## config.mk

```make
export PLATFORM = asap7
export DESIGN_NAME = xgs_trig_ctrl
export DESIGN_NICKNAME = d
export VERILOG_FILES = /design/src/rtl/xgs_athena_pkg.sv /design/src/rtl/xgs_trig_filter.sv /design/src/rtl/xgs_trig_ctrl.sv
export SDC_FILE = /design/constraint.sdc
export NUM_CORES = 1
export LEC_CHECK = 0
export ABC_AREA = 1
export BUFFER_PORTS_ARGS = -buffer_cell BUFx2_ASAP7_75t_R
export CAP_MARGIN = 30
export CORE_ASPECT_RATIO = 1.5
export CORE_UTILIZATION = 59
export CORNER = TC
export CTS_BUF_LIST = BUFx16f_ASAP7_75t_R
export DETAILED_ROUTE_END_ITERATION = 8
export GPL_TIMING_DRIVEN = 0
export PLACE_DENSITY_LB_ADDON = 0.25
export SLEW_MARGIN = 10
export SYNTH_ARGS = -nofsm -noshare
export SYNTH_HDL_FRONTEND = slang
export SYNTH_HIERARCHICAL = 1
export SYNTH_MINIMUM_KEEP_SIZE = 0
export SYNTH_SLANG_ARGS = --single-unit
```

## constraint.sdc

```tcl
# times in ps, capacitances in fF
create_clock -name sys_clk -period 370 [get_ports sys_clk]
set_clock_uncertainty 5 [all_clocks]
set_input_delay 0 -clock sys_clk [delete_from_list [all_inputs] [get_ports sys_clk]]
set_output_delay 0 -clock sys_clk [all_outputs]
set_load 0.5 [all_outputs]
```

## src/rtl/xgs_athena_pkg.sv

```systemverilog
// Shared encodings for the XGS trigger controller: FSM states, grab
// sources and hardware trigger activation modes.
package xgs_athena_pkg;

    typedef enum logic [2:0] {
        ST_IDLE    = 3'd0,
        ST_ARMED   = 3'd1,
        ST_DELAY   = 3'd2,
        ST_FIRE    = 3'd3,
        ST_WAIT_RO = 3'd4
    } ctrl_state_t;

    localparam logic [2:0] SRC_IMMEDIATE = 3'd1;
    localparam logic [2:0] SRC_HW_TRIG   = 3'd2;
    localparam logic [2:0] SRC_SW_TRIG   = 3'd3;
    localparam logic [2:0] SRC_SFNC      = 3'd4;

    localparam logic [2:0] ACT_RISING    = 3'd0;
    localparam logic [2:0] ACT_FALLING   = 3'd1;
    localparam logic [2:0] ACT_ANY       = 3'd2;
    localparam logic [2:0] ACT_LEVEL_HI  = 3'd3;
    localparam logic [2:0] ACT_LEVEL_LO  = 3'd4;

endpackage

```

## src/rtl/xgs_trig_filter.sv

```systemverilog
// External trigger conditioning: 2-flop synchronizer, glitch filter that
// needs filter_len+1 consecutive differing samples, and edge detection.
module xgs_trig_filter #(
    parameter int FILT_W = 8
) (
    input  logic              clk,
    input  logic              reset_n,
    input  logic              trig_in,
    input  logic [FILT_W-1:0] filter_len,
    output logic              level,
    output logic              rise,
    output logic              fall
);

    logic [1:0]        sync_reg;
    logic              filt_reg;
    logic              filt_d_reg;
    logic [FILT_W-1:0] cnt_reg;

    always_ff @(posedge clk) begin
        if (!reset_n) begin
            sync_reg   <= '0;
            filt_reg   <= 1'b0;
            filt_d_reg <= 1'b0;
            cnt_reg    <= '0;
        end else begin
            sync_reg   <= {sync_reg[0], trig_in};
            filt_d_reg <= filt_reg;
            // cnt_reg holds how many differing samples were already seen
            if (sync_reg[1] != filt_reg) begin
                if (cnt_reg == filter_len) begin
                    filt_reg <= sync_reg[1];
                    cnt_reg  <= '0;
                end else begin
                    cnt_reg  <= cnt_reg + 1'b1;
                end
            end else begin
                cnt_reg <= '0;
            end
        end
    end

    // Edges are combinational off the filter registers to keep latency minimal.
    assign level = filt_reg;
    assign rise  = filt_reg & ~filt_d_reg;
    assign fall  = ~filt_reg & filt_d_reg;

endmodule

```

## src/rtl/xgs_trig_ctrl.sv

```systemverilog
// Grab/trigger sequencer for the XGS sensor: event qualification, trigger
// delay, sensor handshake, frame counting and missed-trigger statistics.
module xgs_trig_ctrl
    import xgs_athena_pkg::*;
#(
    parameter int DLY_W  = 24,
    parameter int FILT_W = 8,
    parameter int CNT_W  = 16
) (
    input  logic              sys_clk,
    input  logic              sys_reset_n,
    input  logic              grab_arm,
    input  logic              grab_abort,
    input  logic [2:0]        grab_source,
    input  logic [2:0]        grab_activation,
    input  logic [CNT_W-1:0]  grab_count,
    input  logic [DLY_W-1:0]  trig_delay,
    input  logic [FILT_W-1:0] filter_len,
    input  logic              hw_trig_in,
    input  logic              sw_trig,
    input  logic              sensor_ready,
    input  logic              readout_done,
    output logic              sensor_trig,
    output logic              grab_active,
    output logic              grab_done,
    output logic [CNT_W-1:0]  trig_missed_cnt,
    output logic [2:0]        ctrl_state
);

    logic hw_level, hw_rise, hw_fall;
    logic hw_evt, hw_edge_evt, trig_evt, missable_evt;

    ctrl_state_t       state_reg;
    logic [DLY_W-1:0]  dly_cnt_reg;
    logic [CNT_W-1:0]  frames_left_reg;
    logic [CNT_W-1:0]  missed_cnt_reg;
    logic              sensor_trig_reg;
    logic              grab_done_reg;

    xgs_trig_filter #(
        .FILT_W (FILT_W)
    ) u_filter (
        .clk        (sys_clk),
        .reset_n    (sys_reset_n),
        .trig_in    (hw_trig_in),
        .filter_len (filter_len),
        .level      (hw_level),
        .rise       (hw_rise),
        .fall       (hw_fall)
    );

    // Level-qualified events never count as missed; only discrete events do.
    always_comb begin
        hw_evt      = 1'b0;
        hw_edge_evt = 1'b0;
        case (grab_activation)
            ACT_RISING:   begin hw_evt = hw_rise;           hw_edge_evt = hw_rise;           end
            ACT_FALLING:  begin hw_evt = hw_fall;           hw_edge_evt = hw_fall;           end
            ACT_ANY:      begin hw_evt = hw_rise | hw_fall; hw_edge_evt = hw_rise | hw_fall; end
            ACT_LEVEL_HI: hw_evt = hw_level;
            ACT_LEVEL_LO: hw_evt = ~hw_level;
            default:      ;
        endcase

        trig_evt     = 1'b0;
        missable_evt = 1'b0;
        case (grab_source)
            SRC_IMMEDIATE: trig_evt = 1'b1;
            SRC_HW_TRIG:   begin trig_evt = hw_evt;           missable_evt = hw_edge_evt;           end
            SRC_SW_TRIG:   begin trig_evt = sw_trig;          missable_evt = sw_trig;               end
            SRC_SFNC:      begin trig_evt = hw_evt | sw_trig; missable_evt = hw_edge_evt | sw_trig; end
            default:       ;
        endcase
    end

    always_ff @(posedge sys_clk) begin
        if (!sys_reset_n) begin
            state_reg       <= ST_IDLE;
            dly_cnt_reg     <= '0;
            frames_left_reg <= '0;
            missed_cnt_reg  <= '0;
            sensor_trig_reg <= 1'b0;
            grab_done_reg   <= 1'b0;
        end else begin
            sensor_trig_reg <= 1'b0;
            grab_done_reg   <= 1'b0;

            if (missable_evt && missed_cnt_reg != '1 &&
                (state_reg == ST_DELAY || state_reg == ST_FIRE || state_reg == ST_WAIT_RO))
                missed_cnt_reg <= missed_cnt_reg + 1'b1;

            if (grab_abort) begin
                state_reg <= ST_IDLE;
            end else begin
                case (state_reg)
                    ST_IDLE: if (grab_arm) begin
                        state_reg       <= ST_ARMED;
                        frames_left_reg <= grab_count;
                        missed_cnt_reg  <= '0;
                    end
                    ST_ARMED: if (trig_evt) begin
                        if (trig_delay == '0) begin
                            state_reg <= ST_FIRE;
                        end else begin
                            state_reg   <= ST_DELAY;
                            dly_cnt_reg <= trig_delay;
                        end
                    end
                    ST_DELAY: begin
                        dly_cnt_reg <= dly_cnt_reg - 1'b1;
                        if (dly_cnt_reg == DLY_W'(1))
                            state_reg <= ST_FIRE;
                    end
                    ST_FIRE: if (sensor_ready) begin
                        sensor_trig_reg <= 1'b1;
                        state_reg       <= ST_WAIT_RO;
                    end
                    ST_WAIT_RO: if (readout_done) begin
                        // frames_left stays 0 only for a continuous grab
                        if (frames_left_reg == '0) begin
                            state_reg <= ST_ARMED;
                        end else begin
                            frames_left_reg <= frames_left_reg - 1'b1;
                            if (frames_left_reg == CNT_W'(1)) begin
                                state_reg     <= ST_IDLE;
                                grab_done_reg <= 1'b1;
                            end else begin
                                state_reg <= ST_ARMED;
                            end
                        end
                    end
                    default: state_reg <= ST_IDLE;
                endcase
            end
        end
    end

    assign sensor_trig     = sensor_trig_reg;
    assign grab_done       = grab_done_reg;
    assign grab_active     = (state_reg != ST_IDLE);
    assign trig_missed_cnt = missed_cnt_reg;
    assign ctrl_state      = state_reg;

endmodule
```

## asap7_excerpts/config.mk

```make
# Excerpt of asap7/config.mk
# A value set with ?= is a default, which the design's own settings replace.
export DONT_USE_CELLS          = *x1p*_ASAP7* *xp*_ASAP7*
export DONT_USE_CELLS          += SDF* ICG*
export IO_PLACER_H             ?= M4
export IO_PLACER_V             ?= M5
export MIN_ROUTING_LAYER       ?= M2
export MIN_CLK_ROUTING_LAYER   ?= M4
export MAX_ROUTING_LAYER       ?= M7
```

## asap7_excerpts/tech.lef

```lef
# Excerpt of asap7/lef/asap7_tech_1x_201209.lef
LAYER M2
  TYPE ROUTING ;
  DIRECTION HORIZONTAL ;
  WIDTH 0.018 ;
  PITCH 0.045 0.036 ;
END M2
LAYER M3
  TYPE ROUTING ;
  DIRECTION VERTICAL ;
  PITCH 0.036 ;
  WIDTH 0.018 ;
END M3
LAYER M4
  TYPE ROUTING ;
  DIRECTION HORIZONTAL ;
  PITCH 0.048 ;
  WIDTH 0.024 ;
END M4
LAYER M5
  TYPE ROUTING ;
  DIRECTION VERTICAL ;
  PITCH 0.048 ;
  WIDTH 0.024 ;
END M5
LAYER M6
  TYPE ROUTING ;
  DIRECTION HORIZONTAL ;
  PITCH 0.064 ;
  WIDTH 0.032 ;
END M6
LAYER M7
  TYPE ROUTING ;
  DIRECTION VERTICAL ;
  PITCH 0.064 ;
  WIDTH 0.032 ;
  TYPE ROUTING ;
  DIRECTION VERTICAL ;
END M7
# Excerpt of asap7/lef/asap7sc7p5t_28_R_1x_220121a.lef
SITE asap7sc7p5t
  CLASS CORE ;
  SIZE 0.054 BY 0.270 ;
END asap7sc7p5t
```

## asap7_excerpts/setRC.tcl

```tcl
# Excerpt of asap7/setRC.tcl
# kohm/um and fF/um, for estimates until the routed wires are extracted.
set_layer_rc -layer M2 -resistance 4.62311E-02 -capacitance 1.84542E-01
set_layer_rc -layer M3 -resistance 3.63251E-02 -capacitance 1.53955E-01
set_layer_rc -layer M4 -resistance 2.03083E-02 -capacitance 1.89434E-01
set_layer_rc -layer M5 -resistance 1.93005E-02 -capacitance 1.71593E-01
set_layer_rc -layer M6 -resistance 1.18619E-02 -capacitance 1.76146E-01
set_layer_rc -layer M7 -resistance 1.25311E-02 -capacitance 1.47030E-01
set_wire_rc -signal -resistance 3.23151E-02 -capacitance 1.73323E-01
set_wire_rc -clock -resistance 5.13971E-02 -capacitance 1.44549E-01
```

## asap7_excerpts/cells.lib

```liberty
/* An excerpt, not the whole library; the values are those that the flow read. Cells: for some kinds
   of gate, the type with the most total area after synthesis of the first run. Some cells of the
   worst setup path after synthesis of the first run are included. Delay tables are given for some
   arcs of that path, cut to the rows and columns near its slews and loads. All files have the units
   and conditions of the first. Everything else is left out. */
/* asap7/lib/NLDM/asap7sc7p5t_AO_RVT_TT_nldm_211120.lib.gz */
library (asap7sc7p5t_AO_RVT_TT_nldm_211120) {
  delay_model : table_lookup;
  capacitive_load_unit (1,ff);
  leakage_power_unit : "1pW";
  time_unit : "1ps";
  voltage_unit : "1V";
  input_threshold_pct_fall : 50;
  input_threshold_pct_rise : 50;
  nom_temperature : 25;
  nom_voltage : 0.7;
  output_threshold_pct_fall : 50;
  output_threshold_pct_rise : 50;
  slew_lower_threshold_pct_fall : 10;
  slew_lower_threshold_pct_rise : 10;
  slew_upper_threshold_pct_fall : 90;
  slew_upper_threshold_pct_rise : 90;
  operating_conditions (PVT_0P7V_25C) {
    process : 1;
    temperature : 25;
    voltage : 0.7;
  }
  lu_table_template (delay_template_7x7_x1) {
    variable_1 : input_net_transition;
    variable_2 : total_output_net_capacitance;
  }
  cell (AOI21x1_ASAP7_75t_R) {
    area : 0.11664;
    leakage_power () {
      value : 126.959;
    }
    pin (Y) {
      direction : output;
      function : "(!A1 * !B) + (!A2 * !B)";
      max_capacitance : 23.04;
      timing () {
        related_pin : "A1";
        timing_sense : negative_unate;
        timing_type : combinational;
        cell_rise (delay_template_7x7_x1) {
          index_1 ("5, 10, 20, 40");
          index_2 ("0.36, 0.72, 1.44, 2.88, 5.76, 11.52, 23.04");
          values ( \
            "8.22399, 9.76198, 12.7172, 18.4167, 29.631, 51.928, 96.4664", \
            "9.4793, 11.0027, 13.9756, 19.7324, 31.0021, 53.3398, 97.9314", \
            "11.3523, 13.1862, 16.4899, 22.2574, 33.635, 56.0495, 100.545", \
            "14.0244, 16.2676, 20.1967, 27.066, 38.7575, 61.2457, 105.968" \
          );
        }
      }
    }
    pin (A1) {
      direction : input;
      capacitance : 1.11252;
    }
    pin (A2) {
      direction : input;
      capacitance : 0.963289;
    }
    pin (B) {
      direction : input;
      capacitance : 1.13437;
    }
  }
}
/* asap7/lib/NLDM/asap7sc7p5t_INVBUF_RVT_TT_nldm_220122.lib.gz */
library (asap7sc7p5t_INVBUF_RVT_TT_nldm_211120) {
  lu_table_template (delay_template_7x7_x1) {
    variable_1 : input_net_transition;
    variable_2 : total_output_net_capacitance;
  }
  cell (BUFx12f_ASAP7_75t_R) {
    area : 0.26244;
    pin (Y) {
      direction : output;
      function : "A";
      max_capacitance : 368.64;
      timing () {
        related_pin : "A";
        timing_sense : positive_unate;
        timing_type : combinational;
        cell_rise (delay_template_7x7_x1) {
          index_1 ("10, 20, 40");
          index_2 ("5.76, 11.52");
          values ( \
            "16.961, 19.547", \
            "20.194, 22.7676", \
            "25.062, 27.7024" \
          );
        }
      }
    }
    pin (A) {
      direction : input;
      capacitance : 2.34288;
    }
  }
  cell (INVx1_ASAP7_75t_R) {
    area : 0.04374;
    pin (Y) {
      direction : output;
      function : "!A";
      max_capacitance : 46.08;
      timing () {
        related_pin : "A";
        timing_sense : negative_unate;
        timing_type : combinational;
        cell_fall (delay_template_7x7_x1) {
          index_1 ("10, 20, 40");
          index_2 ("2.88, 5.76");
          values ( \
            "14.8368, 24.1492", \
            "18.4017, 27.697", \
            "24.5832, 35.049" \
          );
        }
      }
    }
    pin (A) {
      direction : input;
      capacitance : 0.619928;
    }
  }
}
/* asap7/lib/NLDM/asap7sc7p5t_OA_RVT_TT_nldm_211120.lib.gz */
library (asap7sc7p5t_OA_RVT_TT_nldm_211120) {
  cell (OA21x2_ASAP7_75t_R) {
    area : 0.10206;
    leakage_power () {
      value : 177.822;
    }
    pin (Y) {
      direction : output;
      function : "(A1 * B) + (A2 * B)";
      max_capacitance : 92.16;
    }
    pin (A1) {
      direction : input;
      capacitance : 0.554684;
    }
    pin (A2) {
      direction : input;
      capacitance : 0.584891;
    }
    pin (B) {
      direction : input;
      capacitance : 0.572654;
    }
  }
}
/* asap7/lib/NLDM/asap7sc7p5t_SEQ_RVT_TT_nldm_220123.lib */
library (asap7sc7p5t_SEQ_RVT_TT_nldm_220123) {
  lu_table_template (delay_template_7x7) {
    variable_1 : input_net_transition;
    variable_2 : total_output_net_capacitance;
  }
  cell (DFFHQNx1_ASAP7_75t_R) {
    area : 0.2916;
    leakage_power () {
      value : 229.737;
    }
    pin (QN) {
      direction : output;
      function : "IQN";
      max_capacitance : 46.08;
      timing () {
        related_pin : "CLK";
        timing_sense : non_unate;
        timing_type : rising_edge;
        cell_rise (delay_template_7x7) {
          index_1 ("5, 10, 20");
          index_2 ("1.44, 2.88");
          values ( \
            "51.7585, 59.6949", \
            "53.4897, 61.4278", \
            "56.7494, 64.6866" \
          );
        }
      }
    }
    pin (CLK) {
      direction : input;
      capacitance : 0.474736;
    }
    pin (D) {
      direction : input;
      capacitance : 0.558822;
    }
    ff (IQN,IQNN) {
      clocked_on : "CLK";
      next_state : "!D";
    }
  }
}
/* asap7/lib/NLDM/asap7sc7p5t_SIMPLE_RVT_TT_nldm_211120.lib.gz */
library (asap7sc7p5t_SIMPLE_RVT_TT_nldm_211120) {
  lu_table_template (delay_template_7x7_x1) {
    variable_1 : input_net_transition;
    variable_2 : total_output_net_capacitance;
  }
  cell (AND2x2_ASAP7_75t_R) {
    area : 0.08748;
    pin (Y) {
      direction : output;
      function : "(A * B)";
      max_capacitance : 92.16;
      timing () {
        related_pin : "A";
        timing_sense : positive_unate;
        timing_type : combinational;
        cell_fall (delay_template_7x7_x1) {
          index_1 ("5, 10, 20");
          index_2 ("1.44, 2.88, 5.76");
          values ( \
            "19.9919, 23.1239, 28.4419", \
            "21.725, 24.9537, 30.1952", \
            "25.4196, 28.5315, 33.8085" \
          );
        }
      }
    }
    pin (A) {
      direction : input;
      capacitance : 0.483326;
    }
    pin (B) {
      direction : input;
      capacitance : 0.526322;
    }
  }
  cell (NAND2x1_ASAP7_75t_R) {
    area : 0.08748;
    leakage_power () {
      value : 91.2355;
    }
    pin (Y) {
      direction : output;
      function : "(!A) + (!B)";
      max_capacitance : 46.08;
      timing () {
        related_pin : "B";
        timing_sense : negative_unate;
        timing_type : combinational;
        cell_fall (delay_template_7x7_x1) {
          index_1 ("20, 40");
          index_2 ("0.72, 1.44, 2.88");
          values ( \
            "10.2158, 13.1088, 17.7457", \
            "12.9037, 16.8992, 23.1671" \
          );
        }
      }
    }
    pin (A) {
      direction : input;
      capacitance : 0.990183;
    }
    pin (B) {
      direction : input;
      capacitance : 0.990331;
    }
  }
  cell (NOR2x1_ASAP7_75t_R) {
    area : 0.08748;
    leakage_power () {
      value : 82.0628;
    }
    pin (Y) {
      direction : output;
      function : "(!A * !B)";
      max_capacitance : 46.08;
    }
    pin (A) {
      direction : input;
      capacitance : 1.00136;
    }
    pin (B) {
      direction : input;
      capacitance : 1.01718;
    }
  }
  cell (NOR2x2_ASAP7_75t_R) {
    area : 0.1458;
    pin (Y) {
      direction : output;
      function : "(!A * !B)";
      max_capacitance : 92.16;
      timing () {
        related_pin : "B";
        timing_sense : negative_unate;
        timing_type : combinational;
        cell_fall (delay_template_7x7_x1) {
          index_1 ("80, 160");
          index_2 ("2.88, 5.76, 11.52");
          values ( \
            "26.1443, 35.2838, 48.8873", \
            "35.0518, 47.4939, 66.1956" \
          );
        }
      }
    }
    pin (A) {
      direction : input;
      capacitance : 1.93079;
    }
    pin (B) {
      direction : input;
      capacitance : 2.05083;
    }
  }
}
```

## Use of the excerpt's cells after synthesis of the first run

Instances and area:

| cell type | number | area (sq um) |
|---|---|---|
| DFFHQNx1 | 73 | 21.287 |
| NOR2x1 | 77 | 6.736 |
| NAND2x1 | 58 | 5.074 |
| AOI21x1 | 42 | 4.899 |
| OA21x2 | 39 | 3.980 |
| AND2x2 | 43 | 3.762 |
| INVx1 | 73 | 3.193 |
| NOR2x2 | 2 | 0.292 |
| BUFx12f | 1 | 0.262 |
| other types (25) | 228 | 25.238 |
| all cells | 636 | 74.722 |

## Cell delays on the worst setup path before layout of the first run

No wires, ideal clock.

| launch | value |
|---|---|
| path type | register to register |
| launch clock arrival | 0.0 ps |

Arcs:

| cell type | pins | edge in and out | input slew (ps) | fanout | load (fF) | arc delay (ps) | output arrival (ps) |
|---|---|---|---|---|---|---|---|
| DFFHQNx1 | CLK to QN | rise to rise | 0.0 | 4 | 2.61 | 56.5 | 56.5 |
| INVx1 | A to Y | rise to fall | 34.9 | 5 | 4.21 | 27.7 | 84.2 |
| AND2x2 | B to Y | fall to fall | 34.5 | 1 | 0.47 | 26.9 | 111.1 |
| AND2x2 | A to Y | fall to fall | 7.5 | 1 | 1.10 | 20.1 | 131.2 |
| OAI21x1 | A1 to Y | fall to rise | 8.9 | 2 | 1.54 | 14.8 | 146.0 |
| NAND2x1 | B to Y | rise to fall | 21.1 | 1 | 1.11 | 12.0 | 158.0 |
| AOI21x1 | A1 to Y | fall to rise | 13.7 | 8 | 9.73 | 47.4 | 205.4 |
| NOR2x2 | B to Y | rise to fall | 89.2 | 4 | 6.36 | 38.2 | 243.5 |
| INVx5 | A to Y | fall to rise | 42.0 | 10 | 9.32 | 23.1 | 266.6 |
| BUFx12f | A to Y | rise to rise | 26.7 | 10 | 11.19 | 24.3 | 290.9 |
| NAND2x2 | B to Y | rise to fall | 14.1 | 1 | 1.11 | 8.6 | 299.4 |
| AOI21x1 | A1 to Y | fall to rise | 11.2 | 1 | 0.56 | 10.6 | 310.0 |

| end of the path | value |
|---|---|
| arrival time | 310.0 ps |
| data required time | 343.5 ps |
| path slack | 33.5 ps |

==> impl_metrics.py, run 1 <==
metrics = {
    "run_status": {
        "status": "completed",
    },
    "timing": {
        "rsz0062_at_grt": "false",
        "setup_viol": 0,
        "tightest_slew_ps": 77.0,
        "fin_setup_tns_ps": 0,
        "max_slew_margin_pct": 75.9,
        "final_max_slew_viol_count": 0,
        "fmax_ghz": 2.86,
        "period_minus_slack_ps": 350,
        "whs_ps": 0.885,
        "fin_crit_sh_pct": 94.5,
        "finalHoldViolCount": 0,
    },
    "detailed_routing": {
        "drtPass1Iterations": 4,
        "via_per_inst": 6.52,
        "drc": 0,
        "via_count": 5754,
        "wl_per_cell_um": 1.75,
        "wirelength_mm": 1.55,
        "drtIter0Drc": 99,
        "postRouteAntennaNets": 0,
    },
    "worst_setup_path": {
        "slowest_stage": "DFFHQNx1",
        "setup.worst_path.end": "dly_cnt_reg[22]",
        "crit_arrival_ps": 376,
        "crit_fanout": 10,
        "worstSetupPathDepth": 10,
        "start_kind": "flop",
        "cp-end-kind": "flop",
        "crit_buf_inv": 2,
        "critPathLaunch": "ctrl_state[2]",
        "critPathTopFamily": "simple AND/OR/NAND/NOR gates",
        "setup.worst_path.class": "reg2reg",
        "cp.required_ps": 397,
        "cp_cell_sequence": "NAND2x2 > NOR2x1 > NOR2x1 > NOR2x1 > OAI21x1 > NOR2x2 > INVx5 > BUFx12f > NAND2x2 > AOI21x1",
        "rr_endpoint": "dly_cnt_reg[22]",
        "r2r_slack_ps": 20,
        "crit_top_cell": "NOR2x1",
        "rr_worst_depth": 10,
        "max_stage_delay_ps": 76,
        "r2r-start": "ctrl_state[2]",
    },
    "min_path": {
        "hold_path_class": "in2reg",
    },
    "place": {
        "port_buffers": 83,
        "place.gp.congestion": 0.557,
        "hpwl_mm": 1.22,
        "post_dp_cell_area_sq_um": 83.7,
        "place_inst": 819,
    },
    "synthesis": {
        "ys.flop_type": "DFFHQNx1",
        "synth_seq_cells": 73,
        "syn_inst": 636,
        "synth_top_area_share_pct": 28.5,
        "synth_comb_area_leader": "simple AND/OR/NAND/NOR gates",
        "async_flop_share_pct": 0,
        "synth_top_area_cell": "DFFHQNx1",
        "netlist_area_sq_um": 74.7,
        "yosys_warnings": 33,
        "ys_types": 34,
        "synth_xor_xnor_area_share_pct": 5.80,
        "synth_compound_area_share_pct": 24.8,
        "synth_simple_gate_area_share_pct": 33.4,
        "avgSynthCellArea_sq_um": 0.117,
        "synth_adder_area_share_pct": 0,
        "synth_nets": 698,
        "yosysSeqAreaShare_pct": 28.5,
        "ys_top_cells_by_area": "DFFHQNx1 28%, NOR2x1 9.0%, NAND2x1 6.8%",
    },
    "finish": {
        "syn2layout_area_growth_pct": 22.0,
        "fin_nets": 840,
        "final_cells": 883,
        "finalInstanceArea_sq_um": 91.2,
        "drive_gt1_share_pct": 38.2,
        "antenna_cells": 0,
        "largest_register_ffs": 24,
    },
    "grt": {
        "gr-usage-m4_pct": 2.87,
        "grtUsageTotal_pct": 11.1,
        "grt_use_m3_pct": 25.6,
        "grt_pass1_wl_mm": 2.56,
        "top_usage_layer": "M3",
        "grt_pass1_vias": 5878,
        "grt_max_degree": 14,
        "gr-total-overflow": 0,
        "m2_usage_pct": 21.6,
    },
    "power": {
        "p_leak_nw": 81.1,
        "cellPowerDensity_nw_per_um2": 8920,
        "total_power_uw": 813,
        "ir_drop_mv": 4.26,
    },
    "clock_network": {
        "cts_resized": 0,
        "cts_tree": "done",
        "htreeDepth": 3,
        "clock_sinks": 73,
        "insertion_delay_ps": 48,
        "cts_buffers": 9,
        "cts_buffer_depth": 2,
        "path_clk_slew_ps": 11,
        "cts_root_buffer": "BUFx16f",
    },
    "die": {
        "num_rows": 50,
        "die_area_sq_um": 177,
        "die_w_um": 11.2,
        "io_pins": 84,
        "fp.coreArea_sq_um": 123,
        "start_util_pct": 60.7,
        "die-height_um": 15.8,
    },
    "flow_run": {
        "maxCapViolations": 0,
    },
}
-- cells in the final DEF (no fill, tap or decap), types with 21 or more instances in the layout --
master,netlist,routed
INVx1,73,73
DFFHQNx1,73,73
AO21x1,52,52
BUFx2,13,141
NAND2x1,58,58
XOR2x2,21,21
OA21x2,39,39
OAI21x1,27,27
AND3x1,32,32
AND2x2,43,43
AOI21x1,42,42
NOR2x1,77,77
-- logic make-up after synthesis --
group,after synthesis
and+or+nand+nor,261
AOI/OAI and AO/OA,173
buffers and inverters,102
DFF,73
xor gates and xnor gates,27
-- per-stage QoR --
step	setup slack, ps	util [%]
after floorplan	33.5	-
after global placement	7.21	67.9
after detailed placement	1.61	67.9
after CTS	2.17	73.8
after global routing	10.9	74.0
final	20.5	74.0
-- cells in the mapped netlist, types with 7 or more instances --
cell and instances:
XOR2x2 21, DFFHQNx1 73, OA21x2 39, AOI21x1 42, BUFx2 13, AND2x2 43
NOR3x1 10, OR3x1 7, OAI21x1 27, OR4x1 8, NAND3x1 8, NOR2x1 77
AND3x1 32, INVx2 8, INVx1 73, AO21x1 52, NAND2x1 58
-- area by class of cell --
cell class,instances,area [sq um]
flip-flops and latches,73,21.3
clock inverters,5,0.394
repair buffers,131,9.59
well taps,100,2.92
clock buffers,11,3.53
multi-input cells,461,47.8
plain buffers,19,1.76
inverters,83,3.83
fillers,639,32.0
-- routing by layer --
| layer | vias to the layer above | routed length [um] |
|---|---|---|
| M5 | 0 | 48 |
| M4 | 55 | 123 |
| M1 | 2367 | - |
| M2 | 3048 | 527 |
| M7 | - | 0 |
| M6 | 0 | 0 |
| M3 | 284 | 848 |
-- report_power, final --
group          internal (mW)  switching, mW  total (mW)
Sequential             0.253         0.0113       0.265
Clock                  0.209          0.112       0.321
Combinational          0.104          0.123       0.227
-- worst reg2reg max path, stage delays in order (launching register included) --
cell and delay (ps):
DFFHQNx1 76, NAND2x2 36, NOR2x1 34, NOR2x1 26, NOR2x1 17, OAI21x1 23
NOR2x2 38, INVx5 27, BUFx12f 29, NAND2x2 13, AOI21x1 11
-- worst min path at each step --
stage                        startpoint                    to  depth (start not counted)
after detailed placement     hw_trig_in  u_filter/sync_reg[0]                          2
after floorplan             sys_reset_n        u_filter/level                          2
after CTS                      grab_arm   trig_missed_cnt[10]                          3
final                     grab_count[3]    frames_left_reg[3]                          5
after global placement       hw_trig_in  u_filter/sync_reg[0]                          2
after global routing      grab_count[3]    frames_left_reg[3]                          5
-- timing repair --
action                                 in CTS  in global routing
setup buffers                               0                  3
endpoints found under the hold margin      41                  0
setup endpoints to repair                   0                 12
hold buffers                               45                  0
(Power assumes the default switching activity.)
==> inputs of run 2 (changes only) <==
- CORE_UTILIZATION: 59 -> 53
- SYNTH_HIERARCHICAL: 1 -> not set
- SYNTH_MINIMUM_KEEP_SIZE: 0 -> not set
- clock period: 370 -> 305 ps (I/O delays scaled with it)
==> run 2 against run 1 <==
The run now ends with setup timing unresolved. Via count up 4.1%. Non-clock buffer count grew 52. Routed wire length is 7.1% higher. Clock-buffer cell count shrank 1. Highest routed layer unchanged.
==> impl_metrics.py, run 2 <==
metrics = {
    "worst_setup_path": {
        "cp-end-kind": "flop",
        "crit_arrival_ps": 335,
        "max_stage_delay_ps": 77,
        "crit_top_cell": "OAI21x1",
        "cp_cell_sequence": "INVx3 > AND3x4 > OA21x2 > OAI21x1 > AO21x1 > BUFx6f > INVx8 > BUFx12f > OAI21x1 > AOI21x1",
        "cp.required_ps": 333,
        "setup.worst_path.class": "reg2reg",
        "crit_buf_inv": 4,
        "start_kind": "flop",
        "crit_fanout": 10,
        "slowest_stage": "DFFHQNx2",
        "critPathTopFamily": "compound AO/OA/AOI/OAI gates",
    },
    "synthesis": {
        "synth_top_area_share_pct": 28.3,
        "yosys_warnings": 1,
        "synth_nets": 712,
        "ys_types": 34,
        "avgSynthCellArea_sq_um": 0.116,
        "netlist_area_sq_um": 75.1,
        "ys.flop_type": "DFFHQNx1",
        "ys_top_cells_by_area": "DFFHQNx1 28%, NAND2x1 9.7%, NOR2x1 9.7%",
        "ys_top_cells_by_count": "83 x INVx1, 83 x NAND2x1, 83 x NOR2x1",
        "async_flop_share_pct": 0,
        "synth_seq_cells": 73,
        "syn_inst": 650,
        "synth_top_area_cell": "DFFHQNx1",
        "yosysSeqAreaShare_pct": 28.3,
    },
    "clock_network": {
        "path_clk_slew_ps": 11,
        "cts_buffer_depth": 2,
        "cts_root_buffer": "BUFx16f",
        "clock_sinks": 73,
        "cts_buffers": 9,
        "htreeDepth": 3,
        "cts_tree": "done",
        "insertion_delay_ps": 48,
    },
    "detailed_routing": {
        "wl_per_cell_um": 1.74,
        "via_count": 5989,
        "drtIter0Drc": 100,
        "via_per_inst": 6.30,
        "drc": 0,
        "wirelength_mm": 1.66,
        "postRouteAntennaNets": 0,
        "drtPass1Iterations": 4,
    },
    "timing": {
        "tightest_slew_ps": 75.2,
        "fmax_ghz": 3.26,
        "finalHoldViolCount": 0,
        "fin_crit_sh_pct": 101,
        "setup_viol": 2,
        "rsz0062_at_grt": "true",
        "max_slew_margin_pct": 76.5,
        "whs_ps": 2.38,
        "fin_setup_tns_ps": -3.02,
        "period_minus_slack_ps": 307,
        "layout_setup_ws_ps": -1.67,
        "final_max_slew_viol_count": 0,
    },
    "finish": {
        "finalInstanceArea_sq_um": 97.4,
        "layout_commonest_cell": "BUFx2",
        "drive_gt1_share_pct": 38.7,
        "largest_register_ffs": 24,
        "antenna_cells": 0,
        "fin_nets": 901,
        "final_cell_mix": "134 x BUFx2, 82 x INVx1, 81 x NOR2x1, 76 x NAND2x1, 72 x DFFHQNx1",
        "final_cells": 950,
        "syn2layout_area_growth_pct": 29.7,
    },
    "grt": {
        "grtUsageTotal_pct": 10.4,
        "grt_max_degree": 13,
        "grt_pass1_vias": 5851,
        "gr-total-overflow": 0,
        "grt_pass1_wl_mm": 2.67,
    },
    "power": {
        "total_power_uw": 897,
        "p_leak_nw": 92.5,
        "ir_drop_mv": 4.27,
        "cellPowerDensity_nw_per_um2": 9200,
    },
    "run_status": {
        "violations": "setup timing",
        "status": "finished, violations left",
    },
    "die": {
        "io_pins": 84,
        "num_rows": 53,
        "die_w_um": 11.7,
        "die_area_sq_um": 194,
        "die-height_um": 16.6,
        "start_util_pct": 54.3,
        "fp.coreArea_sq_um": 138,
    },
    "place": {
        "hpwl_mm": 1.21,
        "post_dp_cell_area_sq_um": 84.5,
        "port_buffers": 82,
        "place.gp.congestion": 0.580,
        "place_inst": 838,
    },
    "flow_run": {
        "maxCapViolations": 0,
    },
    "min_path": {
        "hold_path_class": "in2reg",
    },
}
==> run 2: cell types whose count changed in the layout (fill, tap and decap cells not counted), moves of 7 or more <==
cell,previous run,this run
AND2x2,43,36
AND3x1,32,24
AOI21x1,42,52
BUFx2,141,134
BUFx3,5,54
BUFx6f,1,10
INVx1,73,82
NAND2x1,58,76
OA21x2,39,21
OAI21x1,27,35
==> run 2: worst paths after layout <==
check,from,endpoint,slack (ps),cells after the start
setup reg to reg,ctrl_state[0],dly_cnt_reg[13],-2,10
hold / removal,trig_delay[6],dly_cnt_reg[6],2,4
hold reg to reg,u_filter.sync_reg[0],u_filter.sync_reg[1],44,1
setup / recovery,ctrl_state[0],dly_cnt_reg[13],-2,10
==> run 2: kinds of logic (layout without fill, tap and decap cells) <==
group / after synthesis / in the layout / share of synthesized area [%]
buffers and inverters: 113 / 307 / 8.15
AND/OR/NAND/NOR: 274 / 274 / 34.3
flip-flops: 73 / 73 / 28.3
XOR/XNOR: 18 / 18 / 3.84
AO/OA/AOI/OAI: 172 / 172 / 25.4
==> run 2: repair_timing <==
item | 4_1_cts | 5_1_grt
pin swaps | 12 | 18
resized for setup | 16 | 22
cloned | 0 | 3
hold buffers | 41 | 0
setup buffers | 18 | 34
setup endpoints to repair | 46 | 49
endpoints found under the hold margin | 37 | 0
==> run 2: report_power, final <==
part / switching [mW] / total, mW / internal (mW) / leakage [nW]
logic: 0.120 / 0.225 / 0.105 / 70.8
registers: 0.0100 / 0.312 / 0.301 / 16.2
clock network: 0.130 / 0.360 / 0.230 / 5.47
total: 0.260 / 0.897 / 0.637 / 92.5
==> run 2: layout make-up <==
class                      instances  area [sq um]
buffer                            24          2.80
clock buffer                      10          3.21
clock inverter                     6         0.379
fill                             751          40.9
inverter                          89          4.17
multi-input combinational        464          48.6
sequential                        73          21.3
tap                              106          3.09
timing repair buffer             178          13.9
==> run 2: routing by layer <==
metal / GRT usage, % / up-vias / wire [um]
M5: 3.04 / 0 / 53
M4: 2.39 / 57 / 120
M7: 0 / - / 0
M6: 0 / 0 / 0
M2: 20.8 / 3169 / 554
M3: 23.7 / 280 / 929
M1: - / 2483 / -
==> run 2: worst register-to-register path: cells and delay by family, from the launching register on <==
family	cells	stage delay (ps)
AOI/OAI and AO/OA	5	95
buffers and inverters	4	84
DFF	1	77
and+or+nand+nor	1	32
==> run 2: stage by stage <==
step	util (%)	setup WS, ps
2_1_floorplan	-	-0.898
3_3_place_gp	61.1	-28.3
3_5_place_dp	61.1	-27.8
4_1_cts	67.5	-1.61
5_1_grt	70.4	-8.92
6_report	70.4	-1.67
==> inputs of run 3 (changes only) <==
- CAP_MARGIN: 30 -> not set
- CORE_MARGIN: not set -> 1
- RECOVER_POWER: not set -> 100
==> run 3 against run 2 <==
Clock power hardly changed. First-iteration DRC count unchanged. Non-clock buffer count did not move. Largest power group unchanged. The flow still finishes with violations (setup timing). Routed wire length unchanged. Hold slack stayed put. Largest cell class unchanged. Combinational power barely moved. Critical path depth stayed put. Sequential power about the same.
==> impl_metrics.py, run 3 (synthesis results as in run 2) <==
metrics = {
    "finish": {
        "largest_register_ffs": 24,
        "drive_gt1_share_pct": 38.7,
        "fin_nets": 901,
        "layout_commonest_cell": "BUFx2",
        "multi_input_area_sq_um": 48.6,
        "syn2layout_area_growth_pct": 29.6,
        "fill_cells": 752,
        "final_cell_mix": "136 x BUFx2, 82 x INVx1, 81 x NOR2x1, 76 x NAND2x1, 72 x DFFHQNx1",
        "antenna_cells": 0,
        "final_core_utilization_pct": 70.4,
        "ff_latch_area_sq_um": 21.3,
    },
    "worst_setup_path": {
        "start_kind": "flop",
        "setup.worst_path.class": "reg2reg",
        "cp.required_ps": 333,
        "crit_arrival_ps": 335,
        "cp-end-kind": "flop",
        "crit_fanout": 10,
    },
    "detailed_routing": {
        "drc": 0,
        "wl_per_cell_um": 1.74,
        "routed.top_layer": "M5",
        "via_per_inst": 6.30,
        "drtPass1Iterations": 4,
        "wl_m2_um": 554,
        "wirelength_mm": 1.66,
        "postRouteAntennaNets": 0,
        "via_count": 5985,
        "m4_length_um": 120,
        "drtIter0Drc": 100,
        "wl_m3_um": 929,
    },
    "power": {
        "cellPowerDensity_nw_per_um2": 9210,
        "ir_drop_mv": 4.27,
        "total_power_uw": 897,
        "p_leak_nw": 92.3,
    },
    "grt": {
        "grtUsageTotal_pct": 10.4,
        "grt_max_degree": 13,
        "gr-total-overflow": 0,
        "grt_pass1_wl_mm": 2.67,
        "grt_pass1_vias": 5851,
    },
    "die": {
        "fp.coreArea_sq_um": 138,
        "die-height_um": 16.6,
        "die_area_sq_um": 194,
        "io_pins": 84,
        "start_util_pct": 54.3,
        "die_w_um": 11.7,
        "num_rows": 53,
    },
    "timing": {
        "tightest_slew_ps": 75.2,
        "rsz0062_at_grt": "true",
        "final_max_slew_viol_count": 0,
        "fin_setup_tns_ps": -3.02,
        "finalHoldViolCount": 0,
        "layout_setup_ws_ps": -1.67,
        "fmax_ghz": 3.26,
        "max_slew_margin_pct": 76.5,
        "setup_viol": 2,
        "period_minus_slack_ps": 307,
        "fin_crit_sh_pct": 101,
    },
    "clock_network": {
        "cts_root_buffer": "BUFx16f",
        "cts_buffer_depth": 2,
        "cts_buffers": 9,
        "path_clk_slew_ps": 11,
        "htreeDepth": 3,
        "clock_sinks": 73,
        "cts_tree": "done",
        "insertion_delay_ps": 48,
    },
    "place": {
        "hpwl_mm": 1.21,
        "port_buffers": 82,
        "place.gp.congestion": 0.580,
    },
    "run_status": {
        "status": "finished, violations left",
        "violations": "setup timing",
    },
    "flow_run": {
        "maxCapViolations": 0,
    },
    "min_path": {
        "hold_path_class": "in2reg",
    },
}
run 3: per-layer routing:
metal	GRT usage (%)	up-vias
M3	23.7	280
M6	0	0
M5	3.04	0
M1	-	2483
M7	0	-
M2	20.8	3165
M4	2.39	57
run 3: layout make-up:
cell class / count / area share, %
Buffer: 24 / 2.87
Clock buffer: 10 / 3.29
Clock inverter: 6 / 0.389
Inverter: 89 / 4.28
Multi-Input combinational cell: 464 / 49.9
Sequential cell: 73 / 21.9
Tap cell: 106 / 3.17
Timing Repair Buffer: 178 / 14.2
run 3: path summary, 6_finish.rpt:
check | startpoint | end | depth (start not counted) | slack (ps)
max reg2reg | ctrl_state[0] | dly_cnt_reg[13] | 10 | -2
max | ctrl_state[0] | dly_cnt_reg[13] | 10 | -2
min | trig_delay[6] | dly_cnt_reg[6] | 4 | 2
min reg2reg | u_filter.sync_reg[0] | u_filter.sync_reg[1] | 1 | 44
run 3: metrics by stage:
step | setup WS, ps | instances | cell area [sq um] | hold WS (ps)
4_1_cts | -1.61 | 913 | 93.4 | 1.02
3_5_place_dp | -27.8 | 838 | 84.5 | 17.8
2_1_floorplan | -0.898 | 650 | 75.4 | -2.44
6_report | -1.67 | 950 | 97.4 | 2.38
3_3_place_gp | -28.3 | 838 | 84.5 | 17.6
5_1_grt | -8.92 | 950 | 97.4 | 3.36
run 3: timing repair:
action	CTS	global route
hold buffers	41	0
endpoints found under the hold margin	37	0
pin swaps	12	18
resized for setup	16	22
setup buffers	18	34
setup endpoints to repair	46	49
cloned	0	3
run 3: worst max-delay path: stages, from the launching register on:
cell,delay (ps)
DFFHQNx2,77
INVx3,17
AND3x4,32
OA21x2,24
OAI21x1,14
AO21x1,28
BUFx6f,25
INVx8,13
BUFx12f,23
OAI21x1,14
AOI21x1,12
run 3: report_power, final:
group / internal [mW] / total (mW) / leakage [nW] / switching, mW
Clock: 0.230 / 0.360 / 5.47 / 0.130
Combinational: 0.105 / 0.225 / 70.7 / 0.120
Sequential: 0.301 / 0.312 / 16.2 / 0.0100
Total: 0.637 / 0.897 / 92.3 / 0.260
